`src/rtl/map_arbiter.sv`:
```
// Two-requester arbiter for the shared map ROM.
// Tracer has priority; a starvation counter force-grants the overlay.
module map_arbiter #(
  parameter int COLBITS      = 4,
  parameter int ROWBITS      = 4,
  parameter int BITS         = 2,
  parameter int STARVE_LIMIT = 15,
  parameter int CNTBITS      = 4
) (
  input  logic               clk,
  input  logic               reset_n,
  input  logic               halt,
  input  logic               t_valid,
  output logic               t_ready,
  input  logic [COLBITS-1:0] t_col,
  input  logic [ROWBITS-1:0] t_row,
  output logic               t_rvalid,
  output logic [BITS-1:0]    t_rdata,
  input  logic               o_valid,
  output logic               o_ready,
  input  logic [COLBITS-1:0] o_col,
  input  logic [ROWBITS-1:0] o_row,
  output logic               o_rvalid,
  output logic [BITS-1:0]    o_rdata,
  output logic [COLBITS-1:0] map_col,
  output logic [ROWBITS-1:0] map_row,
  input  logic [BITS-1:0]    map_val,
  output logic               starved
);

  localparam logic [CNTBITS-1:0] LIMIT =
    CNTBITS'(STARVE_LIMIT);
  localparam logic HAS_LIMIT =
    1'(STARVE_LIMIT != 0);

  logic [CNTBITS-1:0] cnt;
  logic               s1_valid;
  logic               owner;
  logic               force_o;
  logic               gnt_t;
  logic               gnt_o;

  assign starved = HAS_LIMIT & (cnt == LIMIT);
  assign force_o = starved & o_valid;

  // No handshakes while held in reset.
  assign t_ready = reset_n & ~halt & ~force_o;
  assign o_ready = reset_n & ~halt
                 & (~t_valid | force_o);

  assign gnt_t = t_valid & t_ready;
  assign gnt_o = o_valid & o_ready;

  always_ff @(posedge clk or negedge reset_n) begin
    if (!reset_n) begin
      map_col  <= '0;
      map_row  <= '0;
      owner    <= 1'b0;
      s1_valid <= 1'b0;
    end else if (gnt_o) begin
      map_col  <= o_col;
      map_row  <= o_row;
      owner    <= 1'b1;
      s1_valid <= 1'b1;
    end else if (gnt_t) begin
      map_col  <= t_col;
      map_row  <= t_row;
      owner    <= 1'b0;
      s1_valid <= 1'b1;
    end else begin
      s1_valid <= 1'b0;
    end
  end

  always_ff @(posedge clk or negedge reset_n) begin
    if (!reset_n) begin
      t_rvalid <= 1'b0;
      o_rvalid <= 1'b0;
      t_rdata  <= '0;
      o_rdata  <= '0;
    end else begin
      t_rvalid <= s1_valid & ~owner;
      o_rvalid <= s1_valid & owner;
      if (s1_valid & ~owner)
        t_rdata <= map_val;
      if (s1_valid & owner)
        o_rdata <= map_val;
    end
  end

  // Saturates at LIMIT; stays 0 when LIMIT is 0.
  always_ff @(posedge clk or negedge reset_n) begin
    if (!reset_n) begin
      cnt <= '0;
    end else if (!halt) begin
      if (gnt_o || !o_valid)
        cnt <= '0;
      else if (cnt != LIMIT)
        cnt <= cnt + CNTBITS'(1);
    end
  end

endmodule

```
`config.mk`:
```
export PLATFORM = asap7
export DESIGN_NAME = map_arbiter
export DESIGN_NICKNAME = d
export VERILOG_FILES = /design/src/rtl/map_arbiter.sv
export SDC_FILE = /design/constraint.sdc
export NUM_CORES = 1
export LEC_CHECK = 0
export ABC_AREA = 1
export BUFFER_PORTS_ARGS = -buffer_cell BUFx2_ASAP7_75t_R
export CAP_MARGIN = 15
export CORE_MARGIN = 1
export CORE_UTILIZATION = 55
export CORNER = WC
export CTS_CLUSTER_SIZE = 12
export DETAILED_ROUTE_END_ITERATION = 6
export PLACE_DENSITY = 0.85
export SKIP_LAST_GASP = 1
export SLEW_MARGIN = 20
export SYNTH_ARGS = -nofsm -noshare
export SYNTH_HDL_FRONTEND = slang
export SYNTH_SLANG_ARGS = --single-unit
```
`constraint.sdc`:
```
# times in ps, capacitances in fF
create_clock -name clk -period 960 [get_ports clk]
set_input_delay 48 -clock clk [delete_from_list [all_inputs] [get_ports clk]]
set_output_delay 48 -clock clk [all_outputs]
set_load 1 [all_outputs]
```
`asap7_excerpts/config.mk`:
```
# From asap7/config.mk (excerpt)
# A value set with ?= is a default, which the design's own settings replace.
export DONT_USE_CELLS          = *x1p*_ASAP7* *xp*_ASAP7*
export DONT_USE_CELLS          += SDF* ICG*
export IO_PLACER_H             ?= M4
export IO_PLACER_V             ?= M5
export MIN_ROUTING_LAYER       ?= M2
export MIN_CLK_ROUTING_LAYER   ?= M4
export MAX_ROUTING_LAYER       ?= M7
```
`asap7_excerpts/tech.lef`:
```
# From asap7/lef/asap7_tech_1x_201209.lef (excerpt)
LAYER M2
  TYPE ROUTING ;
  DIRECTION HORIZONTAL ;
  WIDTH 0.018 ;
  PITCH 0.045 0.036 ;
END M2
LAYER M3
  TYPE ROUTING ;
  DIRECTION VERTICAL ;
  PITCH 0.036 ;
  WIDTH 0.018 ;
END M3
LAYER M4
  TYPE ROUTING ;
  DIRECTION HORIZONTAL ;
  PITCH 0.048 ;
  WIDTH 0.024 ;
END M4
LAYER M5
  TYPE ROUTING ;
  DIRECTION VERTICAL ;
  PITCH 0.048 ;
  WIDTH 0.024 ;
END M5
LAYER M6
  TYPE ROUTING ;
  DIRECTION HORIZONTAL ;
  PITCH 0.064 ;
  WIDTH 0.032 ;
END M6
LAYER M7
  TYPE ROUTING ;
  DIRECTION VERTICAL ;
  PITCH 0.064 ;
  WIDTH 0.032 ;
  TYPE ROUTING ;
  DIRECTION VERTICAL ;
END M7
# From asap7/lef/asap7sc7p5t_28_R_1x_220121a.lef (excerpt)
SITE asap7sc7p5t
  CLASS CORE ;
  SIZE 0.054 BY 0.270 ;
END asap7sc7p5t
```
`asap7_excerpts/setRC.tcl`:
```
# From asap7/setRC.tcl (excerpt)
# kohm/um and fF/um, for estimates until the routed wires are extracted.
set_layer_rc -layer M2 -resistance 4.62311E-02 -capacitance 1.84542E-01
set_layer_rc -layer M3 -resistance 3.63251E-02 -capacitance 1.53955E-01
set_layer_rc -layer M4 -resistance 2.03083E-02 -capacitance 1.89434E-01
set_layer_rc -layer M5 -resistance 1.93005E-02 -capacitance 1.71593E-01
set_layer_rc -layer M6 -resistance 1.18619E-02 -capacitance 1.76146E-01
set_layer_rc -layer M7 -resistance 1.25311E-02 -capacitance 1.47030E-01
set_wire_rc -signal -resistance 3.23151E-02 -capacitance 1.73323E-01
set_wire_rc -clock -resistance 5.13971E-02 -capacitance 1.44549E-01
```
`asap7_excerpts/cells.lib`:
```
/* An excerpt, not the whole library; the values are those that the flow read. Cells: for some kinds
   of gate, the type with the most instances after synthesis of run 1. Some cells of the worst setup
   path after layout of run 1 are included. Some of that path's arcs have their delay table, in
   full. Units and nominal conditions, the same in each file, are given once. Everything else is
   left out. */
/* asap7/lib/NLDM/asap7sc7p5t_INVBUF_RVT_SS_nldm_220122.lib.gz */
library (asap7sc7p5t_INVBUF_RVT_SS_nldm_211120) {
  delay_model : table_lookup;
  capacitive_load_unit (1,ff);
  leakage_power_unit : "1pW";
  time_unit : "1ps";
  voltage_unit : "1V";
  nom_temperature : 100;
  nom_voltage : 0.63;
  operating_conditions (PVT_0P63V_100C) {
    process : 1;
    temperature : 100;
    voltage : 0.63;
  }
  cell (INVx1_ASAP7_75t_R) {
    area : 0.04374;
    leakage_power () {
      value : 707.158;
    }
    pin (Y) {
      direction : output;
      function : "!A";
    }
    pin (A) {
      direction : input;
      capacitance : 0.578766;
    }
  }
}
/* asap7/lib/NLDM/asap7sc7p5t_OA_RVT_SS_nldm_211120.lib.gz */
library (asap7sc7p5t_OA_RVT_SS_nldm_211120) {
  lu_table_template (delay_template_7x7_x1) {
    variable_1 : input_net_transition;
    variable_2 : total_output_net_capacitance;
  }
  cell (OAI21x1_ASAP7_75t_R) {
    area : 0.11664;
    leakage_power () {
      value : 1909.21;
    }
    pin (Y) {
      direction : output;
      function : "(!A1 * !A2) + (!B)";
      timing () {
        related_pin : "A2";
        timing_sense : negative_unate;
        timing_type : combinational;
        cell_fall (delay_template_7x7_x1) {
          index_1 ("5, 10, 20, 40, 80, 160, 320");
          index_2 ("0.72, 1.44, 2.88, 5.76, 11.52, 23.04, 46.08");
          values ( \
            "10.9472, 14.1369, 20.4552, 33.0275, 58.1278, 108.28, 208.552", \
            "12.3579, 15.5577, 21.8697, 34.47, 59.5622, 109.704, 209.95", \
            "14.9205, 18.25, 24.5321, 37.1609, 62.2959, 112.46, 212.663", \
            "18.8855, 22.7291, 29.7873, 42.5537, 67.5374, 117.713, 217.985", \
            "24.6344, 29.6402, 38.1555, 52.697, 78.3975, 128.618, 228.891", \
            "32.2809, 39.1273, 50.472, 68.7485, 98.4103, 150.549, 250.888", \
            "42.4295, 51.7722, 67.3985, 91.4847, 128.525, 189.659, 293.727" \
          );
        }
      }
    }
    pin (A1) {
      direction : input;
      capacitance : 1.02824;
    }
    pin (A2) {
      direction : input;
      capacitance : 0.874367;
    }
    pin (B) {
      direction : input;
      capacitance : 1.16756;
    }
  }
}
/* asap7/lib/NLDM/asap7sc7p5t_SEQ_RVT_SS_nldm_220123.lib */
library (asap7sc7p5t_SEQ_RVT_SS_nldm_220123) {
  cell (DFFASRHQNx1_ASAP7_75t_R) {
    area : 0.37908;
    leakage_power () {
      value : 4004.39;
    }
    pin (QN) {
      direction : output;
      function : "IQN";
    }
    pin (CLK) {
      direction : input;
      capacitance : 0.433982;
    }
    pin (D) {
      direction : input;
      capacitance : 0.527811;
    }
    pin (RESETN) {
      direction : input;
      capacitance : 0.704025;
    }
    pin (SETN) {
      direction : input;
      capacitance : 1.02641;
    }
    ff (IQN,IQNN) {
      clear : "!SETN";
      clocked_on : "CLK";
      next_state : "!D";
      preset : "!RESETN";
    }
  }
}
/* asap7/lib/NLDM/asap7sc7p5t_SIMPLE_RVT_SS_nldm_211120.lib.gz */
library (asap7sc7p5t_SIMPLE_RVT_SS_nldm_211120) {
  lu_table_template (delay_template_7x7_x1) {
    variable_1 : input_net_transition;
    variable_2 : total_output_net_capacitance;
  }
  cell (AND2x2_ASAP7_75t_R) {
    area : 0.08748;
    pin (Y) {
      direction : output;
      function : "(A * B)";
      timing () {
        related_pin : "B";
        timing_sense : positive_unate;
        timing_type : combinational;
        cell_fall (delay_template_7x7_x1) {
          index_1 ("5, 10, 20, 40, 80, 160, 320");
          index_2 ("1.44, 2.88, 5.76, 11.52, 23.04, 46.08, 92.16");
          values ( \
            "28.4799, 33.1928, 41.1152, 55.6228, 83.7529, 139.663, 251.243", \
            "30.1334, 34.8366, 42.7967, 57.3146, 85.4659, 141.352, 252.937", \
            "33.7086, 38.4094, 46.3877, 60.9097, 89.1309, 145.002, 256.54", \
            "40.9098, 45.5245, 53.4123, 67.8477, 96.0312, 151.862, 263.44", \
            "52.0512, 57.0897, 65.2995, 79.9126, 107.983, 163.351, 274.894", \
            "67.3305, 72.7524, 81.4372, 96.4364, 124.595, 180.207, 290.629", \
            "87.5312, 93.6967, 103.125, 118.586, 147.11, 203.057, 314.595" \
          );
        }
      }
    }
    pin (A) {
      direction : input;
      capacitance : 0.447496;
    }
    pin (B) {
      direction : input;
      capacitance : 0.490388;
    }
  }
  cell (NOR2x1_ASAP7_75t_R) {
    area : 0.08748;
    leakage_power () {
      value : 1352.53;
    }
    pin (Y) {
      direction : output;
      function : "(!A * !B)";
    }
    pin (A) {
      direction : input;
      capacitance : 0.940205;
    }
    pin (B) {
      direction : input;
      capacitance : 0.955654;
    }
  }
}
```
; Yosys cells after proc, flatten, opt, wreduce, memory -nomap -nowiden
; Index checks and enable logic that the tools add are counted.
[totals]
out_inout_bits = 17
input_bits = 23
elab_cells = 40
register_bits = 20
[op_classes]
n_reduce_logical = 5
mux = 10
bitwise_logic = 13
n_addsub = 1
n_eq_ne = 2
[ops]
columns = op, count
row1 = $mux W4, 6
row2 = $and A1 B1 Y1, 8
row3 = $add A4 B1 Y4 const B, 1
row4 = $eq A4 B4 Y1 const B, 1
row5 = $mux W1, 4
row6 = $ne A4 B4 Y1 const B, 1
row7 = $not A1 Y1, 4
row8 = $reduce_bool A2 Y1, 2
row9 = $reduce_and A2 Y1, 1
row10 = $logic_not A1 Y1, 1
row11 = $logic_or A1 B1 Y1, 1
row12 = $or A1 B1 Y1, 1

; Depth between registers and ports, before layout
; Gate-level depths: netlist of run 1.
[logic_depth]
depth_word = 8
depth_mapped = 8

; Worst setup path after synthesis of run 1
; OpenSTA, ideal clock, no wires.
[synth_timing]
path_type = flip-flop to flip-flop
start = register cnt[0]
end = register map_col[2]
required_time_ps = 923.7
slack_ps = 577.3
stages_incl_launch_ff = 7
period_less_slack_ps = 382.7
arrival_time_ps = 346.4
path_cell_list = DFFASRHQNx1 -> NOR2x2 -> NAND2x2 -> AOI211x1 -> BUFx6f -> AND2x4 -> OAI21x1
[synth_via]
elab_chain_len = 6
elab_cells_between_ends = 10
[synth_lines]
columns = item, line
row1 = "start, declared", 36  ; logic [CNTBITS-1:0] cnt;
row2 = "start signal, assigned", 99  ; cnt <= cnt + CNTBITS'(1);
row3 = $eq A4 B4 Y1 (*), 43  ; assign starved = HAS_LIMIT & (cnt == LIMIT);
row4 = $and A1 B1 Y1 (*), 44  ; assign force_o = starved & o_valid;
row5 = $or A1 B1 Y1 or $not A1 Y1 (tied branches), "49, 47"
row6 = $and A1 B1 Y1 (on tied branches), "49, 47"
row7 = $and A1 B1 Y1 (on tied branches), "52, 51"
row8 = $mux W4 or $reduce_bool A2 Y1 (tied branches), --
row9 = "end signal, assigned", 61  ; map_col <= o_col;
row10 = "end signal, assigned", 66  ; map_col <= t_col;
row11 = "end, declared", 25  ; output logic [COLBITS-1:0] map_col,
; Every way passes the cells marked *; elsewhere a longest branch is shown, timed or not.
; A chain may end at the register's enable or synchronous reset.

; Worst setup path after layout of run 1
[layout_timing]
start = register cnt[0]
end = output port o_ready
[layout_via]
elab_chain_len = 4
[layout_lines]
columns = item, line
row1 = $eq A4 B4 Y1, 43
row2 = $and A1 B1 Y1, 44
row3 = $or A1 B1 Y1, 49  ; & (~t_valid | force_o);
row4 = $and A1 B1 Y1, 49
row5 = "end, declared", 20  ; output logic o_ready,
; Every way passes these cells.

; Cells and area after synthesis of run 1, for the excerpt's cell types
[synth_cells_by_type]
columns = cell_type, count, total_area_um2
row1 = INVx1, 29, 1.268
row2 = DFFASRHQNx1, 20, 7.582
row3 = OAI21x1, 17, 1.983
row4 = NOR2x1, 12, 1.050
row5 = AND2x2, 9, 0.787
row6 = types not in the excerpt (14), 34, 3.674
row7 = total, 121, 16.344

; Worst setup path after layout of run 1, arc by arc
; With extracted wires. A load is pins plus wire; the timer also models wire resistance, so a delay can differ from the table's value at that load.
[layout_launch]
path_type = flip-flop to output port
launch_clock_arrival_ps = 66.9
[layout_path_arcs]
columns = cell_type, arc, edges, input_wire_delay_ps, input_slew_ps, load_fF, arc_delay_ps
row1 = DFFASRHQNx1, CLK->QN, rise->rise, 0.0, 48.1, 5.23, 129.7
row2 = NOR2x2, A->Y, rise->fall, 0.6, 96.8, 3.94, 45.8
row3 = NAND2x2, A->Y, fall->rise, 0.5, 46.7, 2.56, 32.9
row4 = OAI21x1, A2->Y, rise->fall, 0.2, 35.5, 1.56, 22.3
row5 = AND2x2, B->Y, fall->fall, 0.1, 26.6, 0.73, 33.8
row6 = BUFx2, A->Y, fall->fall, 0.1, 12.9, 1.20, 29.6
[layout_capture]
arrival_time_ps = 362.6
required_time_ps = 912.0
slack_ps = 549.4

==> impl_metrics.ini, run 1 <==
[place]
gp_congestion = 0.491
portBuffers = 39
hpwlAfterDp_um = 232

[timing]
holdWs_ps = 5.27
rsz0062_at_grt = no
slew_headroom = 0.562
fin_crit_ps = 411
period_share = 0.428
tightest_slew_ps = 140
finalHoldViolCount = 0
setup_tns_ps = 0
max_freq_ghz = 2.44
finalMaxSlewViolations = 0
finalSetupViolCount = 0
finClkSkew_ps = 5.45

[clock_network]
cts_made_buffers = 3
clock_sinks = 20
tritoncts = built
clkTransAtPathRegs_ps = 48
cts_resized = 0
cts.path.max_buffers = 2
cts-root-buf = BUFx2
insertion_delay_ps = 67
htreeDepth = 1

[detailed_routing]
wl_m3_um = 137
drc = 0
dr.pass1.iters = 2
wl_m4_um = 22
vias = 1152
ant_nets = 0
wl_m2_um = 97
drt_iter0_markers = 26
routed_via_density = 5.24
routedWlPerCell_um = 1.27
drt-total-wl_um = 280

[die]
die_w_um = 7.45
core_um2 = 27.7
initial_core_util = 0.590
die_h_um = 7.45
ios = 40
fp.dieArea_um2 = 55.5
rows = 19

[synth]
synth_comb_area_leader = compound AO/OA/AOI/OAI gates
yosysWarnings = 1
synth_seq_cells = 20
syn_inst = 121
syn_area_um2 = 16.3
avgSynthCellArea_um2 = 0.135
synth-compound-area-share = 0.219
synth_fa_ha_area_frac = 0
synth.distinct_cells = 19
yosysSeqAreaShare = 0.464
synthSimpleGateAreaFrac = 0.208
synth-xor-area-share = 0

[setup_path]
critical_path_class = flop to output port
worstPathArrival_ps = 363
end_kind = output port
required_ps = 912
crit_fanout = 5
worstSetupStartpointType = flop

[cells_and_area]
multi_input_area_um2 = 6.98
antennaDiodeCount = 0
layout_common_cells = BUFx2, INVx1, DFFASRHQNx1, TIEHIx1, OAI21x1
layout-drive-gt1-share = 0.335
final_common_cell = BUFx2
fillers = 165
seq_area_um2 = 7.58
area_growth_pct = 29.0
finish.net_count = 207

[flow_run]
cap_viol_max_count = 0

[power]
worst_ir_drop_vdd_v = 0.00161
p_leak_nw = 191
cellPowerDensity_nw_per_um2 = 2280

[grt]
grt_first_pass_wirelength_um = 494
grt_pass1_vias = 1203
track_usage = 0.0678
grt_start_max_net_pins = 22
grt_overflow = 0

[hold_path]
hold_class = input port to flop

[run_status]
status = finished, final reports clean
routing by layer:
| layer | up-vias | part of all wire | GRT usage |
|---|---|---|---|
| M7 | - | 0 | 0 |
| M6 | 0 | 0 | 0 |
| M5 | 0 | 0.082 | 0.0421 |
| M4 | 26 | 0.079 | 0.0203 |
| M3 | 76 | 0.49 | 0.135 |
| M2 | 583 | 0.35 | 0.136 |
| M1 | 467 | - | - |
kinds of logic (layout without fill, tap and decap cells):
| group | Yosys count | after routing |
|---|---|---|
| AOI/OAI and AO/OA | 32 | 32 |
| buffers and inverters | 32 | 74 |
| DFF | 20 | 20 |
| other | 1 | 20 |
| and+or+nand+nor | 36 | 36 |
repair_timing:
item,CTS,global route
hold endpoints to repair,20,0
endpoints found under the setup margin,0,0
setup buffers,0,0
hold buffers,1,0
worst max-delay path: stages, from the launching register on:
cell and delay [ps]:
DFFASRHQNx1 130, NOR2x2 46, NAND2x2 33, OAI21x1 22, AND2x2 34, BUFx2 30
stage by stage:
step                power [W]  instances  area [µm²]  setup slack (ps)   util
floorplan           0.0000351        140        17.2               577      -
CTS                 0.0000483        220        21.1               550  0.761
global placement    0.0000402        216        20.8               548  0.751
detailed placement  0.0000406        216        20.8               534  0.751
global route        0.0000499        220        21.1               536  0.761
finish              0.0000481        220        21.1               549  0.761
final timing paths:
path	slack, ps	startpoint	to	cells past startpoint
min	5	map_val[1]	o_rdata[1]	2
max	549	cnt[0]	o_ready	5
max in group asynchronous	907	reset_n	t_rvalid	2
max reg2reg	554	cnt[0]	map_col[3]	6
min reg2reg	91	owner	o_rvalid	1
min in group asynchronous	11	reset_n	map_row[2]	2
flip-flops by register name, indices dropped and copies added (netlist names):
name	count
s1_valid	1
map_row	4
map_col	4
t_rvalid	1
o_rvalid	1
owner	1
t_rdata	2
cnt	4
o_rdata	2
synth_stat cells, drive strengths merged:
master	n	area [µm²]
TIEHI	1	0.0437
AOI211	1	0.175
NOR2	13	1.20
NAND2	11	1.02
OA21	4	0.408
OR3	1	0.0875
AND2	10	0.933
INV	30	1.33
OAI21	17	1.98
AOI21	5	0.583
AO21	5	0.437
BUF	2	0.408
NAND3	1	0.160
DFFASRHQN	20	7.58
power by group:
part | total, W | leakage (nW) | switching, W | internal [W]
sequential | 0.0000232 | 44.0 | 0.00000293 | 0.0000202
combinational | 0.0000170 | 144 | 0.00000876 | 0.00000806
clock | 0.00000794 | 2.83 | 0.00000540 | 0.00000254
total | 0.0000481 | 191 | 0.0000171 | 0.0000308
area by class of cell:
class,instances,share of cell area
flip-flops and latches,20,0.360
clock buffers,3,0.0104
well taps,38,0.0526
multi-input cells,68,0.331
tie cells,20,0.0415
repair buffers,41,0.142
inverters,30,0.0629
No activity file was read; power rests on OpenSTA's default activity.
==> run 2, diff against run 1 <==
CORE_UTILIZATION = 46   (was 55)
PLACE_DENSITY = 0.76   (was 0.85)
clock period = 340 ps   (was 960 ps; I/O delays follow)
==> run 2 against run 1 <==
  * The flow now finishes with violations (setup timing)
  * Final cell count up 20%
  * First-iteration DRC count down 7.7%
  * Final area up 16%
  * Core utilization down 2.7 points
  * Clock-buffer cell count up 1
  * Register-to-register slack worse by 560 ps
  * Sequential share of layout area down 5.0 points
  * Flip-flop and latch count unchanged
  * Non-clock buffer count up 40
  * Critical path type unchanged
  * Via count up 18%
  * Total power rose to 3.2 times the previous value
  * Combinational power rose to 3.5 times the previous value
==> impl_metrics.ini, run 2 (synthesized netlist as in run 1, its figures left out) <==
[timing]
slew_headroom = 0.596
finClkSkew_ps = 5.79
fin_ws_ps = -12.2
finalHoldViolCount = 0
setup_tns_ps = -30.8
max_freq_ghz = 2.84
finalMaxSlewViolations = 0
rsz0062_at_grt = yes
tightest_slew_ps = 129
fin_crit_ps = 352
finalSetupViolCount = 4
period_share = 1.04

[cells_and_area]
final_area_um2 = 24.5
final_common_cell = BUFx2
fin_cells = 265
seq_area_um2 = 7.58
multi_input_area_um2 = 7.04
fillers = 164
layout-drive-gt1-share = 0.457
final_core_util = 0.734
finish.net_count = 247
top_regs = cnt (4), map_col (4), map_row (4)
area_growth_pct = 50.0
layout_common_cells = BUFx2, INVx1, DFFASRHQNx1, TIEHIx1, OAI21x1
antennaDiodeCount = 0

[clock_network]
tritoncts = built
cts-root-buf = BUFx2
insertion_delay_ps = 67
htreeDepth = 1
cts.path.max_buffers = 2
clock_sinks = 20
clkTransAtPathRegs_ps = 52
cts_made_buffers = 3

[power]
cellPowerDensity_nw_per_um2 = 6260
comb_power_share = 0.385
internal_power_w = 0.000102
power_frac_seq = 0.414
p_clk_frac = 0.201
p_sw_frac = 0.336
worst_ir_drop_vdd_v = 0.00509
p_leak_nw = 248
p_sw_w = 0.0000515

[run_status]
violations = setup timing
status = finished, violations left

[die]
die_h_um = 7.96
fp.dieArea_um2 = 63.4
core_um2 = 33.4
die_w_um = 7.96
ios = 40
initial_core_util = 0.490
rows = 21

[place]
dp.cells = 228
gp_congestion = 0.509
hpwlAfterDp_um = 241
place_area_um2 = 21.6
portBuffers = 39

[setup_path]
worstPathArrival_ps = 335
worstSetupStartpointType = flop
crit_fanout = 2
required_ps = 323
end_kind = output port
critical_path_class = flop to output port

[grt]
grt_pass1_vias = 1367
grt_start_max_net_pins = 21
track_usage = 0.0721
grt_overflow = 0
grt_first_pass_wirelength_um = 567

[detailed_routing]
routedWlPerCell_um = 1.28
drt_iter0_markers = 24
vias = 1365
drc = 0
ant_nets = 0
routed_via_density = 5.15
dr.pass1.iters = 2
drt-total-wl_um = 339

[hold_path]
hold_class = input port to flop

[flow_run]
cap_viol_max_count = 0
-- run 2: cell types whose count changed in the layout (fill, tap and decap cells not counted) --
cell,previous run,this run
BUFx6f,0,1
BUFx2,44,77
AND2x2,9,8
BUFx8,0,1
AND2x4,1,2
BUFx3,0,6
-- run 2: final cells by class --
class / instances / area share
Clock buffer: 4 / 0.0161
Inverter: 30 / 0.0541
Multi-Input combinational cell: 68 / 0.287
Sequential cell: 20 / 0.309
Tap cell: 42 / 0.0500
Tie cell: 20 / 0.0357
Timing Repair Buffer: 81 / 0.247
-- run 2: worst paths after layout --
check                      startpoint    endpoint  slack (ps)  cells after the start
setup / recovery               cnt[3]     t_ready         -12                      5
hold / removal               t_row[0]  map_row[0]           2                      4
setup reg to reg               cnt[3]      cnt[0]          -5                      6
hold reg to reg                 owner    o_rvalid          96                      1
max in group asynchronous     reset_n  o_rdata[1]         293                      3
min in group asynchronous     reset_n  map_row[3]           8                      3
-- run 2: what timing repair did --
item / in CTS / in global routing
setup buffers: 2 / 1
hold buffers: 28 / 2
endpoints found under the hold margin: 33 / 3
resized for setup: 2 / 4
pin swaps: 4 / 5
setup endpoints to repair: 6 / 15
-- run 2: metrics by stage --
stage / setup slack [ps] / hold slack (ps) / total power, W
detailed placement: -5.52 / 56.0 / 0.000118
floorplan: -41.1 / -11.2 / 0.0000990
global route: -23.1 / 1.60 / 0.000159
CTS: -10.8 / 0.292 / 0.000152
finish: -12.2 / 2.19 / 0.000153
global placement: 4.58 / 55.5 / 0.000117
-- run 2: power by group through the flow --
| stage | clock network [W] | logic, W | registers [W] |
|---|---|---|---|
| after CTS | 0.0000312 | 0.0000577 | 0.0000636 |
| after floorplan | 0 | 0.0000331 | 0.0000659 |
| final | 0.0000309 | 0.0000590 | 0.0000635 |
| after global placement | 0 | 0.0000525 | 0.0000647 |
| after global routing | 0.0000327 | 0.0000624 | 0.0000641 |
| after detailed placement | 0 | 0.0000531 | 0.0000650 |
-- run 2: routing by layer --
| layer | track usage | routed length, µm | vias up |
|---|---|---|---|
| M1 | - | - | 548 |
| M7 | 0 | 0 | - |
| M4 | 0.0178 | 33 | 22 |
| M3 | 0.151 | 165 | 91 |
| M2 | 0.145 | 116 | 704 |
| M5 | 0.0390 | 23 | 0 |
| M6 | 0 | 0 | 0 |
-- run 2: critical path, cell delays in order (launching register included) --
cell,delay (ps)
DFFASRHQNx1,108
NOR2x1,38
BUFx3,37
NAND3x1,19
AND2x2,37
BUFx2,29
==> run 3, diff against run 2 <==
GPL_TIMING_DRIVEN = 0   (was not set)
==> run 3 against run 2 <==
  * The flow still finishes with violations (setup timing)
  * Die area stayed put
  * Total power is 3.8% lower
  * Hold slack better by 3.3 ps
  * Critical path depth is 1 higher
  * Highest routed layer unchanged
==> impl_metrics.ini, run 3 (synthesized netlist as in run 1, its figures left out) <==
[grt]
grt_first_pass_wirelength_um = 558
track_usage = 0.0712
grt_start_max_net_pins = 21
grt_overflow = 0
grt_pass1_vias = 1425

[cells_and_area]
layout-drive-gt1-share = 0.450
antennaDiodeCount = 0
layout_common_cells = BUFx2, INVx1, DFFASRHQNx1, TIEHIx1, OAI21x1
fin_cells = 262
final_common_cell = BUFx2
finish.net_count = 244
final_area_um2 = 24.7
seq_area_um2 = 7.58
area_growth_pct = 51.1
fillers = 184
top_regs = cnt (4), map_col (4), map_row (4)
multi_input_area_um2 = 7.39

[timing]
setup_tns_ps = -42.9
slew_headroom = 0.578
finClkSkew_ps = 7.39
finalSetupViolCount = 8
tightest_slew_ps = 135
finalHoldViolCount = 0
fin_ws_ps = -8.64
finalMaxSlewViolations = 0
max_freq_ghz = 2.87
fin_crit_ps = 349
rsz0062_at_grt = yes
period_share = 1.03

[power]
p_sw_frac = 0.356
power_frac_seq = 0.432
comb_power_share = 0.400
internal_power_w = 0.0000948
p_sw_w = 0.0000525
worst_ir_drop_vdd_v = 0.00524
p_leak_nw = 260
cellPowerDensity_nw_per_um2 = 5970
p_clk_frac = 0.168

[run_status]
violations = setup timing
status = finished, violations left

[clock_network]
tritoncts = built
cts-root-buf = BUFx2
cts_made_buffers = 3
clock_sinks = 20
htreeDepth = 1
cts.path.max_buffers = 2
clkTransAtPathRegs_ps = 55
insertion_delay_ps = 69

[setup_path]
crit_start = cnt[0]
critPathTopFamily = flip-flops
critical_path_class = flop to flop
worstSetupStartpointType = flop
path_buf_inv = 1
end_kind = flop
worstPathCellList = NOR2x2 > NAND2x2 > AOI211x1 > BUFx3 > AND2x4 > OAI21x1
crit_fanout = 4
max_stage_delay_ps = 110
worstPathArrival_ps = 389
slowest_stage = DFFASRHQNx1
required_ps = 380
reg2reg_from = cnt[0]

[die]
die_w_um = 7.96
rows = 21
core_um2 = 33.4
die_h_um = 7.96
fp.dieArea_um2 = 63.4
initial_core_util = 0.490
ios = 40

[detailed_routing]
drc = 0
routed_via_density = 5.03
dr.pass1.iters = 2
vias = 1318
routedWlPerCell_um = 1.27
drt-total-wl_um = 332
ant_nets = 0
drt_iter0_markers = 16

[hold_path]
hold_class = input port to async pin

[place]
dp.cells = 221
gp_congestion = 0.475
portBuffers = 39
hpwlAfterDp_um = 229
preCtsSetupSlack_ps = -74.2
place_area_um2 = 21.2

[flow_run]
cap_viol_max_count = 0
## run 3: cell count changes in the layout (fill, tap and decap cells not counted)
cell	before	now
INVx3	0	1
AND2x4	2	8
BUFx3	6	4
AND2x2	8	2
BUFx8	1	0
BUFx12f	0	1
BUFx2	77	75
## run 3: timing repair
action | in CTS | in global routing
pin swaps | 6 | 4
setup buffers | 7 | 0
endpoints found under the hold margin | 32 | 1
setup endpoints to repair | 16 | 15
cloned | 0 | 0
hold buffers | 29 | 1
gates resized for setup | 8 | 1
## run 3: path summary, 6_finish.rpt
path	to	slack (ps)	cells after the start
max reg2reg	map_row[3]	-9	6
min	cnt[0]	6	3
min in group clk	map_col[2]	15	5
max	map_row[3]	-9	6
min reg2reg	o_rvalid	94	1
max in group asynchronous	map_row[1]	291	3
## run 3: metrics by stage
stage / total power, W / hold slack (ps) / utilization
6_report: 0.000148 / 5.53 / 0.740
5_1_grt: 0.000153 / 8.58 / 0.740
4_1_cts: 0.000148 / 0.190 / 0.737
3_5_place_dp: 0.000115 / 47.0 / 0.637
3_3_place_gp: 0.000114 / 46.8 / 0.637
2_1_floorplan: 0.0000990 / -11.2 / -
## run 3: metal layers
layer | routed length, µm | GRT usage | share of wire
M6 | 0 | 0 | 0
M4 | 28 | 0.0191 | 0.084
M5 | 27 | 0.0453 | 0.081
M3 | 172 | 0.159 | 0.52
M7 | 0 | 0 | 0
M2 | 104 | 0.124 | 0.31
## run 3: power by group through the flow
| stage | registers [W] | clock network [W] | logic, W |
|---|---|---|---|
| after floorplan | 0.0000659 | 0 | 0.0000331 |
| after CTS | 0.0000637 | 0.0000253 | 0.0000587 |
| after detailed placement | 0.0000668 | 0 | 0.0000485 |
| after global placement | 0.0000666 | 0 | 0.0000476 |
| final | 0.0000638 | 0.0000248 | 0.0000590 |
| after global routing | 0.0000643 | 0.0000266 | 0.0000621 |
## run 3: area by class of cell
class,count,area share
buffer,2,0.0165
clock buffer,3,0.00885
clock inverter,1,0.00295
inverter,30,0.0537
multi-input combinational,68,0.299
sequential,20,0.307
tap,42,0.0496
tie,20,0.0354
timing repair buffer,76,0.227
## run 3: tightest hold or removal path: cells and delay by family
family                 cells  cell delay (ps)
buffers and inverters      3              115
